`src/rtl/meat_cook_fsm_pkg.sv`:
```
// Shared stage codes, slot states and colour constants for the per-steak cooking controller.
package meat_cook_fsm_pkg;

  typedef enum logic [2:0] {
    RAW    = 3'd0,
    RARE   = 3'd1,
    MEDIUM = 3'd2,
    WELL   = 3'd3,
    BURNT  = 3'd4
  } stage_e;

  typedef enum logic {
    EMPTY   = 1'b0,
    COOKING = 1'b1
  } state_e;

  // Colours are {R[2:0],G[2:0],B[2:0]}
  localparam logic [8:0] MUSCLE_RAW    = 9'b111_000_000;
  localparam logic [8:0] FAT_RAW       = 9'b111_111_111;
  localparam logic [8:0] MUSCLE_RARE   = 9'b110_001_001;
  localparam logic [8:0] FAT_RARE      = 9'b111_111_110;
  localparam logic [8:0] MUSCLE_MEDIUM = 9'b100_010_001;
  localparam logic [8:0] FAT_MEDIUM    = 9'b111_110_100;
  localparam logic [8:0] MUSCLE_WELL   = 9'b011_010_001;
  localparam logic [8:0] FAT_WELL      = 9'b110_100_010;
  localparam logic [8:0] MUSCLE_BURNT  = 9'b001_001_001;
  localparam logic [8:0] FAT_BURNT     = 9'b010_010_010;

  function automatic stage_e stage_next(input stage_e s);
    case (s)
      RAW:     return RARE;
      RARE:    return MEDIUM;
      MEDIUM:  return WELL;
      default: return BURNT;
    endcase
  endfunction

  function automatic logic stage_ok(input stage_e s);
    return (s == MEDIUM) || (s == WELL);
  endfunction

endpackage

```
`src/rtl/meat_cook_fsm_if.sv`:
```
// Control/score/colour signals between the grill-slot controller and its surroundings.
interface meat_cook_fsm_if;
  logic       start;
  logic       flip;
  logic       serve;
  logic [8:0] colour_fat;
  logic [8:0] colour_muscle;
  logic       score_good;
  logic       score_bad;
  logic       occupied;
  logic       burnt;

  modport master (
    output start, flip, serve,
    input  colour_fat, colour_muscle, score_good, score_bad, occupied, burnt
  );

  modport slave (
    input  start, flip, serve,
    output colour_fat, colour_muscle, score_good, score_bad, occupied, burnt
  );
endinterface

```
`src/rtl/meat_cook_fsm_stage_timer.sv`:
```
// Free-running stage tick counter with synchronous clear and a terminal-count pulse.
module meat_cook_fsm_stage_timer #(
  parameter int unsigned TICKS_PER_STAGE = 150000000
) (
  input  logic clk,
  input  logic resetn,
  input  logic clr_i,
  input  logic en_i,
  output logic tc_o
);

  localparam int unsigned CNT_W = (TICKS_PER_STAGE > 1) ? $clog2(TICKS_PER_STAGE) : 1;
  localparam logic [CNT_W-1:0] TC_VAL = CNT_W'(TICKS_PER_STAGE - 1);

  logic [CNT_W-1:0] cnt_q;
  logic [CNT_W-1:0] cnt_d;

  always_comb begin
    cnt_d = cnt_q;
    if (clr_i)
      cnt_d = '0;
    else if (en_i)
      cnt_d = (cnt_q == TC_VAL) ? '0 : cnt_q + 1'b1;
  end

  always_ff @(posedge clk) begin
    if (!resetn)
      cnt_q <= '0;
    else
      cnt_q <= cnt_d;
  end

  assign tc_o = en_i && (cnt_q == TC_VAL);

endmodule

```
`src/rtl/meat_cook_fsm.sv`:
```
// Grill-slot controller: cooks the down side of one steak, shows the up side, scores on serve.
module meat_cook_fsm
  import meat_cook_fsm_pkg::*;
#(
  parameter int unsigned TICKS_PER_STAGE = 150000000
) (
  input  logic                 clk,
  input  logic                 resetn,
  meat_cook_fsm_if.slave       bus
);

  state_e     state_q, state_d;
  stage_e     stage_a_q, stage_a_d;
  stage_e     stage_b_q, stage_b_d;
  logic       side_down_q, side_down_d;
  logic       tmr_clr, tmr_en, tmr_tc;

  logic [8:0] colour_fat_q, colour_fat_d;
  logic [8:0] colour_muscle_q, colour_muscle_d;
  logic       score_good_q, score_good_d;
  logic       score_bad_q, score_bad_d;
  logic       occupied_q, occupied_d;
  logic       burnt_q, burnt_d;
  stage_e     stage_up;

  meat_cook_fsm_stage_timer #(
    .TICKS_PER_STAGE(TICKS_PER_STAGE)
  ) u_timer (
    .clk    (clk),
    .resetn (resetn),
    .clr_i  (tmr_clr),
    .en_i   (tmr_en),
    .tc_o   (tmr_tc)
  );

  // Serve beats flip beats the terminal-count advance
  always_comb begin
    state_d      = state_q;
    stage_a_d    = stage_a_q;
    stage_b_d    = stage_b_q;
    side_down_d  = side_down_q;
    tmr_clr      = 1'b1;
    tmr_en       = 1'b0;
    score_good_d = 1'b0;
    score_bad_d  = 1'b0;
    case (state_q)
      EMPTY: begin
        if (bus.start) begin
          state_d     = COOKING;
          stage_a_d   = RAW;
          stage_b_d   = RAW;
          side_down_d = 1'b0;
        end
      end
      COOKING: begin
        tmr_en  = 1'b1;
        tmr_clr = 1'b0;
        if (bus.serve) begin
          state_d      = EMPTY;
          stage_a_d    = RAW;
          stage_b_d    = RAW;
          side_down_d  = 1'b0;
          tmr_clr      = 1'b1;
          score_good_d = stage_ok(stage_a_q) && stage_ok(stage_b_q);
          score_bad_d  = !(stage_ok(stage_a_q) && stage_ok(stage_b_q));
        end else if (bus.flip) begin
          side_down_d = !side_down_q;
          tmr_clr     = 1'b1;
        end else if (tmr_tc) begin
          if (side_down_q)
            stage_b_d = stage_next(stage_b_q);
          else
            stage_a_d = stage_next(stage_a_q);
        end
      end
      default: state_d = EMPTY;
    endcase
  end

  always_comb begin
    stage_up        = side_down_q ? stage_a_q : stage_b_q;
    colour_fat_d    = '0;
    colour_muscle_d = '0;
    if (state_q == COOKING) begin
      case (stage_up)
        RAW:    begin colour_muscle_d = MUSCLE_RAW;    colour_fat_d = FAT_RAW;    end
        RARE:   begin colour_muscle_d = MUSCLE_RARE;   colour_fat_d = FAT_RARE;   end
        MEDIUM: begin colour_muscle_d = MUSCLE_MEDIUM; colour_fat_d = FAT_MEDIUM; end
        WELL:   begin colour_muscle_d = MUSCLE_WELL;   colour_fat_d = FAT_WELL;   end
        default: begin colour_muscle_d = MUSCLE_BURNT; colour_fat_d = FAT_BURNT;  end
      endcase
    end
    occupied_d = (state_q == COOKING);
    burnt_d    = (state_q == COOKING) && ((stage_a_q == BURNT) || (stage_b_q == BURNT));
  end

  always_ff @(posedge clk) begin
    if (!resetn) begin
      state_q         <= EMPTY;
      stage_a_q       <= RAW;
      stage_b_q       <= RAW;
      side_down_q     <= 1'b0;
      colour_fat_q    <= '0;
      colour_muscle_q <= '0;
      score_good_q    <= 1'b0;
      score_bad_q     <= 1'b0;
      occupied_q      <= 1'b0;
      burnt_q         <= 1'b0;
    end else begin
      state_q         <= state_d;
      stage_a_q       <= stage_a_d;
      stage_b_q       <= stage_b_d;
      side_down_q     <= side_down_d;
      colour_fat_q    <= colour_fat_d;
      colour_muscle_q <= colour_muscle_d;
      score_good_q    <= score_good_d;
      score_bad_q     <= score_bad_d;
      occupied_q      <= occupied_d;
      burnt_q         <= burnt_d;
    end
  end

  assign bus.colour_fat    = colour_fat_q;
  assign bus.colour_muscle = colour_muscle_q;
  assign bus.score_good    = score_good_q;
  assign bus.score_bad     = score_bad_q;
  assign bus.occupied      = occupied_q;
  assign bus.burnt         = burnt_q;

endmodule

```
`src/flat_wrapper.sv`:
```
// flat-port wrapper written by rule: the top's interface ports become plain ports
module meat_cook_fsm_flat import meat_cook_fsm_pkg::*;
#(
  parameter int unsigned TICKS_PER_STAGE = 150000000
)
  (clk, resetn, bus_start, bus_flip, bus_serve, bus_colour_fat, bus_colour_muscle, bus_score_good, bus_score_bad, bus_occupied, bus_burnt);
  meat_cook_fsm_if bus_i ();
  input  logic clk;
  input  logic resetn;
  input wire logic [$bits(bus_i.start)-1:0] bus_start;
  input wire logic [$bits(bus_i.flip)-1:0] bus_flip;
  input wire logic [$bits(bus_i.serve)-1:0] bus_serve;
  output wire logic [$bits(bus_i.colour_fat)-1:0] bus_colour_fat;
  output wire logic [$bits(bus_i.colour_muscle)-1:0] bus_colour_muscle;
  output wire logic [$bits(bus_i.score_good)-1:0] bus_score_good;
  output wire logic [$bits(bus_i.score_bad)-1:0] bus_score_bad;
  output wire logic [$bits(bus_i.occupied)-1:0] bus_occupied;
  output wire logic [$bits(bus_i.burnt)-1:0] bus_burnt;
  assign bus_i.start = bus_start;
  assign bus_i.flip = bus_flip;
  assign bus_i.serve = bus_serve;
  assign bus_colour_fat = bus_i.colour_fat;
  assign bus_colour_muscle = bus_i.colour_muscle;
  assign bus_score_good = bus_i.score_good;
  assign bus_score_bad = bus_i.score_bad;
  assign bus_occupied = bus_i.occupied;
  assign bus_burnt = bus_i.burnt;
  meat_cook_fsm #(.TICKS_PER_STAGE(TICKS_PER_STAGE)) u_core (.clk(clk), .resetn(resetn), .bus(bus_i));
endmodule
```
`config.mk`:
```
export PLATFORM = asap7
export DESIGN_NAME = meat_cook_fsm_flat
export DESIGN_NICKNAME = d
export VERILOG_FILES = /design/src/rtl/meat_cook_fsm_pkg.sv /design/src/rtl/meat_cook_fsm_if.sv /design/src/rtl/meat_cook_fsm_stage_timer.sv /design/src/rtl/meat_cook_fsm.sv /design/src/flat_wrapper.sv
export SDC_FILE = /design/constraint.sdc
export NUM_CORES = 1
export LEC_CHECK = 0
export ABC_AREA = 1
export BUFFER_PORTS_ARGS = -buffer_cell BUFx2_ASAP7_75t_R
export CAP_MARGIN = 20
export CORE_UTILIZATION = 50
export CORNER = BC
export DETAILED_ROUTE_END_ITERATION = 7
export PLACE_DENSITY = 0.71
export SLEW_MARGIN = 20
export SYNTH_ARGS = -nofsm -noshare
export SYNTH_HDL_FRONTEND = slang
export SYNTH_SLANG_ARGS = --single-unit
```
`constraint.sdc`:
```
# times in ps, capacitances in fF
create_clock -name clk -period 220 [get_ports clk]
set_input_delay 0 -clock clk [delete_from_list [all_inputs] [get_ports clk]]
set_output_delay 0 -clock clk [all_outputs]
set_load 5 [all_outputs]
```
Word-level counts from Yosys, hierarchy flattened. Index checks and enable logic that the tools add are counted. W data, S select, Z words.

Register bits after elaboration: 58. Bits of input ports: 5. Output and inout port bits: 22. Word-level logic and storage cells: 77.

Add/sub/neg operators: 1. Equal/unequal tests: 18. Muxes and demuxes: 28. Bitwise logic cells: 2. Reductions and logical operators: 17.

Operators with widths (number): $pmux W9 S4 (2); $mux W3 (10); $add A28 B1 Y28 const B (1); $eq A28 B28 Y1 const B (1); $mux W28 (1); $eq A3 B2 Y1 const B (6); $pmux W3 S3 (2); $ne A3 B3 Y1 const B (5); $pmux W3 S2 (2); $eq A3 B1 Y1 const B (3); $logic_not A3 Y1 (3); $mux W1 (9); $reduce_and A4 Y1 (2); $eq A3 B3 Y1 const B (2); $pmux W1 S2 (2); $reduce_and A2 Y1 (2); $logic_and A1 B1 Y1 (3); $logic_or A1 B1 Y1 (3); $reduce_and A3 Y1 (1); $logic_not A1 Y1 (2); $ne A2 B2 Y1 const B (1); $not A1 Y1 (2); $reduce_or A2 Y1 (1).

Depth between registers and ports, before layout. Gate-level depths: netlist (run 1).

Depth in word-level cells: 7. Gate-level depth with buffers: 9. Mapped depth without buffers: 9.

By module. Synthesis (run 1) repeated with hierarchy kept, for this count alone.

Cells, all modules: 371. Area total of the unflattened synthesis: 46.175 µm².

Modules (own cells, without submodules): meat_cook_fsm_stage_timer (times used 1, cells an instance 233, area each 28.854 µm², seq. area each 8.165 µm²); meat_cook_fsm (times used 1, cells an instance 138, area each 17.321 µm², seq. area each 6.998 µm²).

Worst setup path before layout (run 1). No wires, ideal clock.

Kind: register -> register. Start: reg u_core.u_timer.cnt_q[20]. End: reg u_core.u_timer.cnt_q[21]. Library setup time: 15.0 ps. Data arrival time: 174.2 ps. Required time: 205.0 ps. Path slack: 30.8 ps. Cell stages (with the launch flop): 10. Buffers on the path: 0. Clock period less this slack: 189.2 ps. Path through: DFFHQNx1 > NOR2x1 > NAND2x1 > NOR3x1 > NAND2x1 > NOR2x1 > NOR2x2 > INVx4 > NOR2x1 > AND2x2.

Longest elaborated chain between the ends: 2. Elaborated cells on any way between the ends: 3. Classes of those cells: add/sub: 1; eq/ne: 1; mux: 1.

Ends and longest elaborated chain: from (decl) (line meat_cook_fsm_stage_timer.sv:15) `logic [CNT_W-1:0] cnt_q;`; from (signal assigned) (line meat_cook_fsm_stage_timer.sv:30) `cnt_q <= cnt_d;`; $add A28 B1 Y28 / $eq A28 B28 Y1 (equally long branches) (line meat_cook_fsm_stage_timer.sv:23) `cnt_d = (cnt_q == TC_VAL) ? '0 : cnt_q + 1'b1;`; $mux W28 * (line meat_cook_fsm_stage_timer.sv:23).

Every way passes the cells marked *; elsewhere a longest branch is shown, timed or not. A chain may end at the register's enable or synchronous reset.

Final worst setup path (run 1).
Start: reg u_core.u_timer.cnt_q[0]. End: reg u_core.u_timer.cnt_q[21].

The elaborated chain is that of the path after synthesis.

==> results of run 1 <==
[path summary, 6_finish.rpt]
path	start	to	slack (ps)	cells after the start
setup / recovery	u_core.u_timer.cnt_q[0]	u_core.u_timer.cnt_q[21]	18	9
hold / removal	resetn	u_core.side_down_q	2	4
setup reg to reg	u_core.u_timer.cnt_q[0]	u_core.u_timer.cnt_q[21]	18	9
hold reg to reg	u_core.u_timer.cnt_q[26]	u_core.u_timer.cnt_q[26]	41	1
[layout make-up]
class	instances	area (sq um)	area share, %
repair buffers	37	2.76	6.27
flip-flops and latches	52	15.2	34.5
tie cells	3	0.131	0.299
well taps	64	1.87	4.25
inverters	66	3.08	7.00
clock buffers	6	0.802	1.83
multi-input cells	186	19.7	44.8
clock inverters	2	0.437	0.996
[sequential cells by signal, indices dropped and copies added, names as in the netlist]
register and flops:
u_core.bus.occupied 1, u_core.bus.burnt 1, u_core.bus.score_bad 1, u_core.stage_a_q 3, u_core.bus.colour_muscle 5, u_core.occupied_d 1, u_core.u_timer.cnt_q 28, u_core.stage_b_q 3
u_core.bus.score_good 1, u_core.bus.colour_fat 7, u_core.side_down_q 1
[cell usage in the layout (no fill, tap or decap), types with 2 or more instances in the layout]
cell type	synthesis	routed
INVx1	62	62
DFFHQNx1	52	52
BUFx2	11	38
NAND2x1	32	32
AND3x1	25	25
NOR2x1	22	22
AND2x2	16	16
AOI21x1	15	15
OAI21x1	13	13
OA21x2	11	11
AO21x1	9	9
NAND3x1	8	8
NOR2x2	6	6
OA211x2	6	6
NOR3x1	4	4
AOI211x1	4	4
BUFx3	0	4
INVx4	3	3
OR2x2	3	3
TIELOx1	1	3
NAND2x2	2	2
OR4x1	2	2
AND4x1	2	2
[cells in the mapped netlist, types with 3 or more instances]
| library cell | n |
|---|---|
| NOR2x1 | 22 |
| OA211x2 | 6 |
| AOI211x1 | 4 |
| BUFx2 | 11 |
| DFFHQNx1 | 52 |
| OA21x2 | 11 |
| INVx4 | 3 |
| NOR3x1 | 4 |
| AND2x2 | 16 |
| NAND3x1 | 8 |
| AND3x1 | 25 |
| NOR2x2 | 6 |
| INVx1 | 62 |
| OAI21x1 | 13 |
| NAND2x1 | 32 |
| AO21x1 | 9 |
| AOI21x1 | 15 |
| OR2x2 | 3 |
[power by group through the flow]
| stage | registers [mW] | logic (mW) | clock network [mW] |
|---|---|---|---|
| floorplan | 0.378 | 0.0541 | 0 |
| global placement | 0.380 | 0.0604 | 0 |
| detailed placement | 0.380 | 0.0608 | 0 |
| CTS | 0.367 | 0.0644 | 0.236 |
| global route | 0.368 | 0.0667 | 0.244 |
| finish | 0.367 | 0.0641 | 0.233 |
[worst max-delay path: stages (launching register included)]
cell and delay (ps):
DFFHQNx1 53, NOR2x2 19, NAND2x2 16, NOR3x1 19, INVx1 11, NOR2x1 16, NOR2x2 22, INVx4 10
NOR2x1 9, AND2x2 16
[layer usage]
layer,vias up,part of all wire (%),routed length (um),global-route usage [%]
M3,72,47,263,11.7
M7,-,0,0,0
M2,1291,46,257,14.9
M1,1053,-,-,-
M6,0,0,0,0
M4,18,5.0,28,1.54
M5,0,2.3,13,1.60
[timing repair]
item | CTS | global route
hold endpoints to repair | 15 | 0
setup endpoints to repair | 0 | 0
setup buffers | 0 | 0
hold buffers | 10 | 0
resized for setup | 0 | 0
[cell families (layout without fill, tap and decap cells)]
logic type,after synthesis,in the layout,synth area share [%]
AND/OR/NAND/NOR,127,127,33.2
other,1,3,0.112
XOR/XNOR,1,1,0.410
AO/OA/AOI/OAI,58,58,16.8
buffers and inverters,79,111,10.7
flip-flops,52,52,38.8
[through the flow]
stage	utilization, %	std cells	area, sq um	power, mW
detailed placement	55.2	398	42.0	0.441
global placement	55.2	398	42.0	0.441
finish	57.8	416	43.9	0.664
global route	57.8	416	43.9	0.679
floorplan	-	320	39.2	0.432
CTS	57.8	416	43.9	0.668
==> run_results.csv, run 1 <==
group,metric,value,unit
outcome,outcome,"complete, no violations",
floorplan,initial_utilization,51.4,%
grt,grt_pass1_vias,2259,
floorplan,core-area,76.0,sq um
sta,fmax,4960,MHz
synthesis,synth-seq-cells,52,
finish,layout.nets,356,
floorplan,rows,32,
synthesis,avgSynthCellArea,0.123,sq um
synthesis,synth_ff_type,"DFFHQNx1",
finish,area_growth,12.4,%
clock_tree,root_buffer,"BUFx2",
clock_tree,clkLatencyLatePin,45,ps
synthesis,syn-cell-area,39.1,sq um
grt,overflow,0,
critical_path,critical_path_required,255,ps
synthesis,synth_area_leaders,"DFFHQNx1 (39%), NAND2x1 (7.2%), INVx1 (6.9%), AND3x1 (5.6%), NOR2x1 (4.9%)",
clock_tree,clock_tree.buffer_depth,2,
critical_path,crit_path_start_kind,"flop",
routing,finalWirelength,563,um
finish,drive_above_1_share,27.8,%
synthesis,ys_warn_count,1,
routing,vias,2434,
floorplan,die_w,10.8,um
power,leakagePower,25.8,nW
routing,wl_per_cell,1.35,um
power,p_per_area,15100,nW/um^2
critical_path,cp_max_fo,7,
power,peakVddDrop,7850,uV
synthesis,netlist.area_leader.share,38.8,%
clock_tree,cts_sinks,52,
power,p_int,0.487,mW
routing,drt-pass1-iter-count,4,
sta,fin_crit_sh,91.7,%
grt,grt_pass1_wl,979,um
synthesis,async_reset_ff_share,0,%
sta,slew_headroom,79.7,%
sta,setup-tns-final,0,ps
sta,holdWs,2.19,ps
synthesis,yosys.area.top_type,"DFFHQNx1",
routing,vias_per_cell,5.85,
floorplan,die_h,10.8,um
clock_tree,clk_pin_slew_worst_paths,41,ps
placed_design,numPortBuffers,23,
run,drv_cap,0,
placed_design,pre_cts_ws,22.1,ps
power,power.share.clock,35.1,%
critical_path,worst-setup-path-type,"flop to flop",
routing,drcViolationCount,0,
clock_tree,htree_num_levels,2,
finish,antennaDiodeCount,0,
min_path,holdCritPathClass,"input port to flop",
power,p_comb_share,9.7,%
synthesis,synth_cell_types,30,
clock_tree,cts_tree,"built",
sta,hold_viol_final,0,
sta,drv_slew,0,
power,p_sw_share,26.6,%
grt,grt_max_degree,19,
sta,layout_min_cycle_time,202,ps
sta,worst_pin_slew,64.9,ps
synthesis,synth.yosys.seq_area_share,38.8,%
power,switchingPower,0.177,mW
sta,rsz0062_at_grt,"no",
routing,drtAntennaViolNets,0,
critical_path,end_kind,"flop",
placed_design,place_congestion,0.522,
floorplan,die_area,118,sq um
sta,clock_skew,5.82,ps
grt,grt_usage,6.09,%
clock_tree,cts_buffers,5,
sta,layout_setup_ws,18.3,ps
floorplan,io_pins,27,
routing,drt_iter0_markers,62,
sta,setup_viol,0,
critical_path,critPathArrivalTime,237,ps
placed_design,dp.final_hpwl,451,um
synthesis,syn_inst,318,
finish,fill_cells,410,
power,p_seq_share,55.3,%
Power figures use the tool's default switching activity.
==> inputs of run 2 (changes only) <==
--- a/config.mk
+++ b/config.mk
@@ -6,12 +6,14 @@
 export NUM_CORES = 1
 export LEC_CHECK = 0
 export ABC_AREA = 1
-export BUFFER_PORTS_ARGS = -buffer_cell BUFx2_ASAP7_75t_R
+export BUFFER_PORTS_ARGS = -buffer_cell BUFx4_ASAP7_75t_R
 export CAP_MARGIN = 20
-export CORE_UTILIZATION = 50
+export CELL_PAD_IN_SITES_DETAIL_PLACEMENT = 0
+export CELL_PAD_IN_SITES_GLOBAL_PLACEMENT = 1
+export CORE_UTILIZATION = 47
 export CORNER = BC
 export DETAILED_ROUTE_END_ITERATION = 7
-export PLACE_DENSITY = 0.71
+export PLACE_DENSITY_LB_ADDON = 0.1
 export SLEW_MARGIN = 20
 export SYNTH_ARGS = -nofsm -noshare
 export SYNTH_HDL_FRONTEND = slang
==> run_results.csv, run 2 (synthesis results as in run 1) <==
group,metric,value,unit
outcome,outcome,"complete, no violations",
finish,area_growth,14.0,%
min_path,hold_depth,4,
finish,drive_above_1_share,27.8,%
sta,rsz0062_at_grt,"no",
routing,vias_per_cell,5.79,
critical_path,crit_path_cell_trace,"NOR2x2 > NAND2x1 > NOR3x1 > NAND2x1 > NOR2x1 > NOR2x2 > INVx4 > NOR2x1 > AND2x2",
critical_path,cp_slowest_cell,"DFFHQNx1",
floorplan,io_pins,27,
routing,drcViolationCount,0,
floorplan,die_area,124,sq um
critical_path,crit_path_start_kind,"flop",
routing,vias,2420,
power,p_per_area,15200,nW/um^2
critical_path,max_stage_delay,56,ps
sta,fmax,4930,MHz
finish,largest_reg_flops,28,
sta,setup_viol,0,
placed_design,placedCellCount,400,
floorplan,die_h,11.1,um
finish,antennaDiodeCount,0,
critical_path,critical-path-top-delay-family,"simple AND/OR/NAND/NOR gates",
critical_path,cp_max_fo,7,
sta,layout_min_cycle_time,203,ps
grt,grt_usage,6.10,%
finish,final_cell_mix,"INVx1 (62), DFFHQNx1 (52), NAND2x1 (32)",
critical_path,path_buf_inv,1,
grt,grt_pass1_vias,2242,
critical_path,worst-setup-path-type,"flop to flop",
grt,grt_pass1_wl,980,um
placed_design,dp.final_hpwl,459,um
clock_tree,post_cts_resized,0,
clock_tree,clk_pin_slew_worst_paths,37,ps
placed_design,numPortBuffers,23,
critical_path,critPathArrivalTime,239,ps
clock_tree,cts_sinks,52,
clock_tree,cts_tree,"built",
placed_design,place_congestion,0.539,
power,leakagePower,26.7,nW
power,peakVddDrop,4140,uV
routing,drt-pass1-iter-count,3,
grt,overflow,0,
sta,slew_headroom,79.4,%
sta,hold_viol_final,0,
clock_tree,clock_tree.buffer_depth,2,
min_path,holdCritPathClass,"input port to flop",
routing,drtAntennaViolNets,0,
floorplan,rows,33,
finish,final_common_cell,"INVx1",
finish,layout.nets,356,
critical_path,rr_worst_depth,9,
sta,layout_setup_ws,17.0,ps
critical_path,cp.depth,9,
sta,fin_crit_sh,92.3,%
power,total_power,0.678,mW
floorplan,initial_utilization,48.3,%
routing,finalWirelength,580,um
clock_tree,htree_num_levels,2,
routing,drt_iter0_markers,52,
sta,drv_slew,0,
run,drv_cap,0,
clock_tree,cts_buffers,5,
sta,setup-tns-final,0,ps
sta,worst_pin_slew,66.0,ps
floorplan,die_w,11.1,um
critical_path,critical_path_required,256,ps
sta,clock_skew,5.11,ps
floorplan,core-area,80.8,sq um
finish,regMostFlops,"u_core.u_timer.cnt_q",
critical_path,end_kind,"flop",
placed_design,pre_cts_ws,20.6,ps
grt,grt_max_degree,17,
clock_tree,root_buffer,"BUFx2",
clock_tree,clkLatencyLatePin,44,ps
clock_tree,cts_setup_buffers,0,
finish,fin_cells,418,
routing,wl_per_cell,1.39,um
run 2: cell count changes in the layout (fill, tap and decap cells not counted), sizes merged:
| cell | change |
|---|---|
| CKINVDC | -1 |
| BUF | +1 |
run 2: final timing paths:
path              slack, ps                  endpoint                      from
hold / removal            5  u_core.bus.colour_fat[7]                    resetn
hold reg to reg          41  u_core.u_timer.cnt_q[26]  u_core.u_timer.cnt_q[26]
setup reg to reg         17  u_core.u_timer.cnt_q[21]  u_core.u_timer.cnt_q[22]
setup / recovery         17  u_core.u_timer.cnt_q[21]  u_core.u_timer.cnt_q[22]
run 2: repair_timing:
item / CTS / global route
hold endpoints to repair: 13 / 0
endpoints found under the setup margin: 0 / 0
hold buffers: 10 / 0
run 2: layer usage:
metal / global-route usage, % / up-vias / wire length, um
M3: 11.7 / 79 / 269
M4: 1.89 / 20 / 31
M6: 0 / 0 / 0
M5: 1.80 / 0 / 16
M7: 0 / - / 0
M2: 14.3 / 1268 / 262
M1: - / 1053 / -
run 2: power by group:
group | switching, mW | total, mW | internal, mW | leakage (nW)
Combinational | 0.0407 | 0.0675 | 0.0268 | 17.2
Sequential | 0.00494 | 0.367 | 0.362 | 8.55
Clock | 0.118 | 0.244 | 0.126 | 0.951
run 2: worst min-delay path, delay by kind of cell:
kind	cells	cell delay, ps
buffers and inverters	3	36
and+or+nand+nor	1	22
run 2: metrics by stage:
stage / utilization (%) / instance area [sq um] / hold WS (ps)
after floorplan: - / 39.2 / 0.00476
after global placement: 52.8 / 42.7 / 22.8
after detailed placement: 52.8 / 42.7 / 23.1
after CTS: 55.1 / 44.5 / 4.40
after global routing: 55.1 / 44.5 / 4.28
final: 55.1 / 44.5 / 4.86
run 2: layout make-up:
type	count	area [sq um]
Fill cell	439	36.3
Multi-Input combinational cell	186	19.7
Sequential cell	52	15.2
Timing Repair Buffer	37	3.43
Inverter	66	3.08
Tap cell	66	1.92
Clock buffer	7	1.04
Tie cell	3	0.131
Clock inverter	1	0.0729
==> inputs of run 3 (changes only) <==
--- a/config.mk
+++ b/config.mk
@@ -13,7 +13,7 @@
 export CORE_UTILIZATION = 47
 export CORNER = BC
 export DETAILED_ROUTE_END_ITERATION = 7
-export PLACE_DENSITY_LB_ADDON = 0.1
+export PLACE_DENSITY = 0.86
 export SLEW_MARGIN = 20
 export SYNTH_ARGS = -nofsm -noshare
 export SYNTH_HDL_FRONTEND = slang
==> constraint.sdc (replaced) <==
# times in ps, capacitances in fF
create_clock -name clk -period 190 [get_ports clk]
set_input_delay 0 -clock clk [delete_from_list [all_inputs] [get_ports clk]]
set_output_delay 0 -clock clk [all_outputs]
set_load 5 [all_outputs]
==> run_results.csv, run 3 (synthesis results as in run 1) <==
group,metric,value,unit
clock_tree,clkLatencyLatePin,45,ps
critical_path,r2r-end,"u_core.u_timer.cnt_q[24]",
placed_design,dp.final_hpwl,479,um
routing,vias,2635,
sta,hold_viol_final,0,
floorplan,die_h,11.1,um
floorplan,rows,33,
critical_path,crit_path_start_kind,"flop",
grt,grt_pass1_wl,1090,um
placed_design,pre_cts_ws,3.20,ps
routing,wl_per_cell,1.44,um
finish,drive_above_1_share,34.6,%
min_path,hold_depth,5,
placed_design,dpl_cell_area,44.1,sq um
sta,layout_min_cycle_time,187,ps
sta,clock_skew,5.95,ps
finish,area_growth,22.4,%
placed_design,placedCellCount,416,
placed_design,numPortBuffers,23,
finish,regMostFlops,"u_core.u_timer.cnt_q",
power,total_power,0.785,mW
critical_path,r2r_slack,3,ps
min_path,holdCritPathClass,"input port to flop",
min_path,hp-start,"bus_start",
floorplan,core-area,80.8,sq um
clock_tree,clock_tree.buffer_depth,2,
sta,drv_slew,0,
critical_path,rr_startpoint,"u_core.u_timer.cnt_q[1]",
grt,grt_max_degree,19,
critical_path,critPathArrivalTime,222,ps
finish,final_common_cell,"INVx1",
grt,overflow,0,
grt,grt_usage,6.67,%
finish,layout.nets,388,
power,peakVddDrop,5880,uV
finish,antennaDiodeCount,0,
finish,finalCoreUtilization,59.2,%
sta,rsz0062_at_grt,"yes",
sta,fin_crit_sh,98.5,%
power,p_per_area,16400,nW/um^2
critical_path,end_kind,"flop",
sta,setup_viol,0,
clock_tree,cts_tree,"built",
critical_path,rr_worst_depth,7,
clock_tree,clk_pin_slew_worst_paths,41,ps
floorplan,io_pins,27,
power,leakagePower,31.5,nW
critical_path,cp_max_fo,5,
clock_tree,htree_num_levels,2,
routing,drt-pass1-iter-count,4,
finish,largest_reg_flops,28,
routing,drt_iter0_markers,66,
sta,fmax,5340,MHz
outcome,outcome,"complete, no violations",
routing,vias_per_cell,5.86,
critical_path,worst-setup-path-type,"flop to flop",
routing,drcViolationCount,0,
finish,finalInstanceArea,47.8,sq um
sta,layout_setup_ws,2.85,ps
grt,grt_pass1_vias,2484,
floorplan,die_w,11.1,um
finish,fin_cells,450,
min_path,min_to,"u_core.occupied_d",
floorplan,die_area,124,sq um
finish,fill_cells,446,
finish,final_cell_mix,"INVx1 (60), DFFHQNx1 (51), BUFx3 (34)",
sta,slew_headroom,80.2,%
routing,finalWirelength,646,um
run,drv_cap,0,
critical_path,critical_path_required,225,ps
placed_design,place_congestion,0.537,
clock_tree,root_buffer,"BUFx2",
floorplan,initial_utilization,48.3,%
clock_tree,cts_buffers,5,
sta,worst_pin_slew,63.5,ps
clock_tree,cts_sinks,52,
routing,drtAntennaViolNets,0,
[run 3: changes by cell type in the layout (fill, tap and decap cells not counted), sizes merged]
cell     change
BUF         +31
CKINVDC      +1
[run 3: how the worst max path moves through the flow]
stage,startpoint,end,slack [ps],cells past startpoint
floorplan,u_core.u_timer.cnt_q[20],u_core.u_timer.cnt_q[21],0.8,9
global placement,u_core.u_timer.cnt_q[6],u_core.u_timer.cnt_q[14],5,9
detailed placement,u_core.u_timer.cnt_q[1],u_core.u_timer.cnt_q[20],3,7
CTS,u_core.u_timer.cnt_q[6],u_core.u_timer.cnt_q[8],0.2,8
global route,u_core.u_timer.cnt_q[1],u_core.u_timer.cnt_q[24],-6,7
finish,u_core.u_timer.cnt_q[1],u_core.u_timer.cnt_q[24],3,7
[run 3: critical path, stage by stage (launching register included)]
cell,delay [ps]
DFFHQNx1,51
NOR2x2,14
AND4x2,23
NAND3x2,23
NOR2x2,19
BUFx3,19
AO21x1,17
NOR2x1,7
[run 3: timing repair]
item	in CTS	in global routing
resized for setup	0	8
endpoints found under the hold margin	15	0
setup endpoints to repair	4	20
pin swaps	1	17
setup buffers	4	14
hold buffers	8	0
[run 3: area by class of cell]
type                       instances  area, sq um  share of cell area (%)
clock buffer                       6        0.802                    1.68
clock inverter                     2        0.437                   0.915
inverter                          66         3.11                    6.49
multi-input combinational        186         19.8                    41.3
sequential                        52         15.2                    31.7
tap                               66         1.92                    4.02
tie                                3        0.131                   0.274
timing repair buffer              69         6.49                    13.6
[run 3: per-layer routing]
metal  up-vias  routed length [um]  global-route usage, %
M7           -                   0                      0
M6           0                   0                      0
M5           0                  12                   1.42
M4          20                  35                   1.99
M3          84                 329                   13.9
M2        1414                 268                   15.0
M1        1117                   -                      -
[run 3: power by group]
part,leakage [nW],switching (mW),internal (mW),total [mW]
Clock,0.866,0.155,0.119,0.274
Sequential,8.59,0.00512,0.420,0.425
Combinational,22.0,0.0499,0.0355,0.0854
Total,31.5,0.210,0.574,0.785
[run 3: stage by stage]
step	hold slack, ps	setup TNS (ps)
finish	2.72	0
global route	2.22	-36.9
CTS	2.95	0
detailed placement	22.8	0
global placement	23.0	0
floorplan	0.00476	0
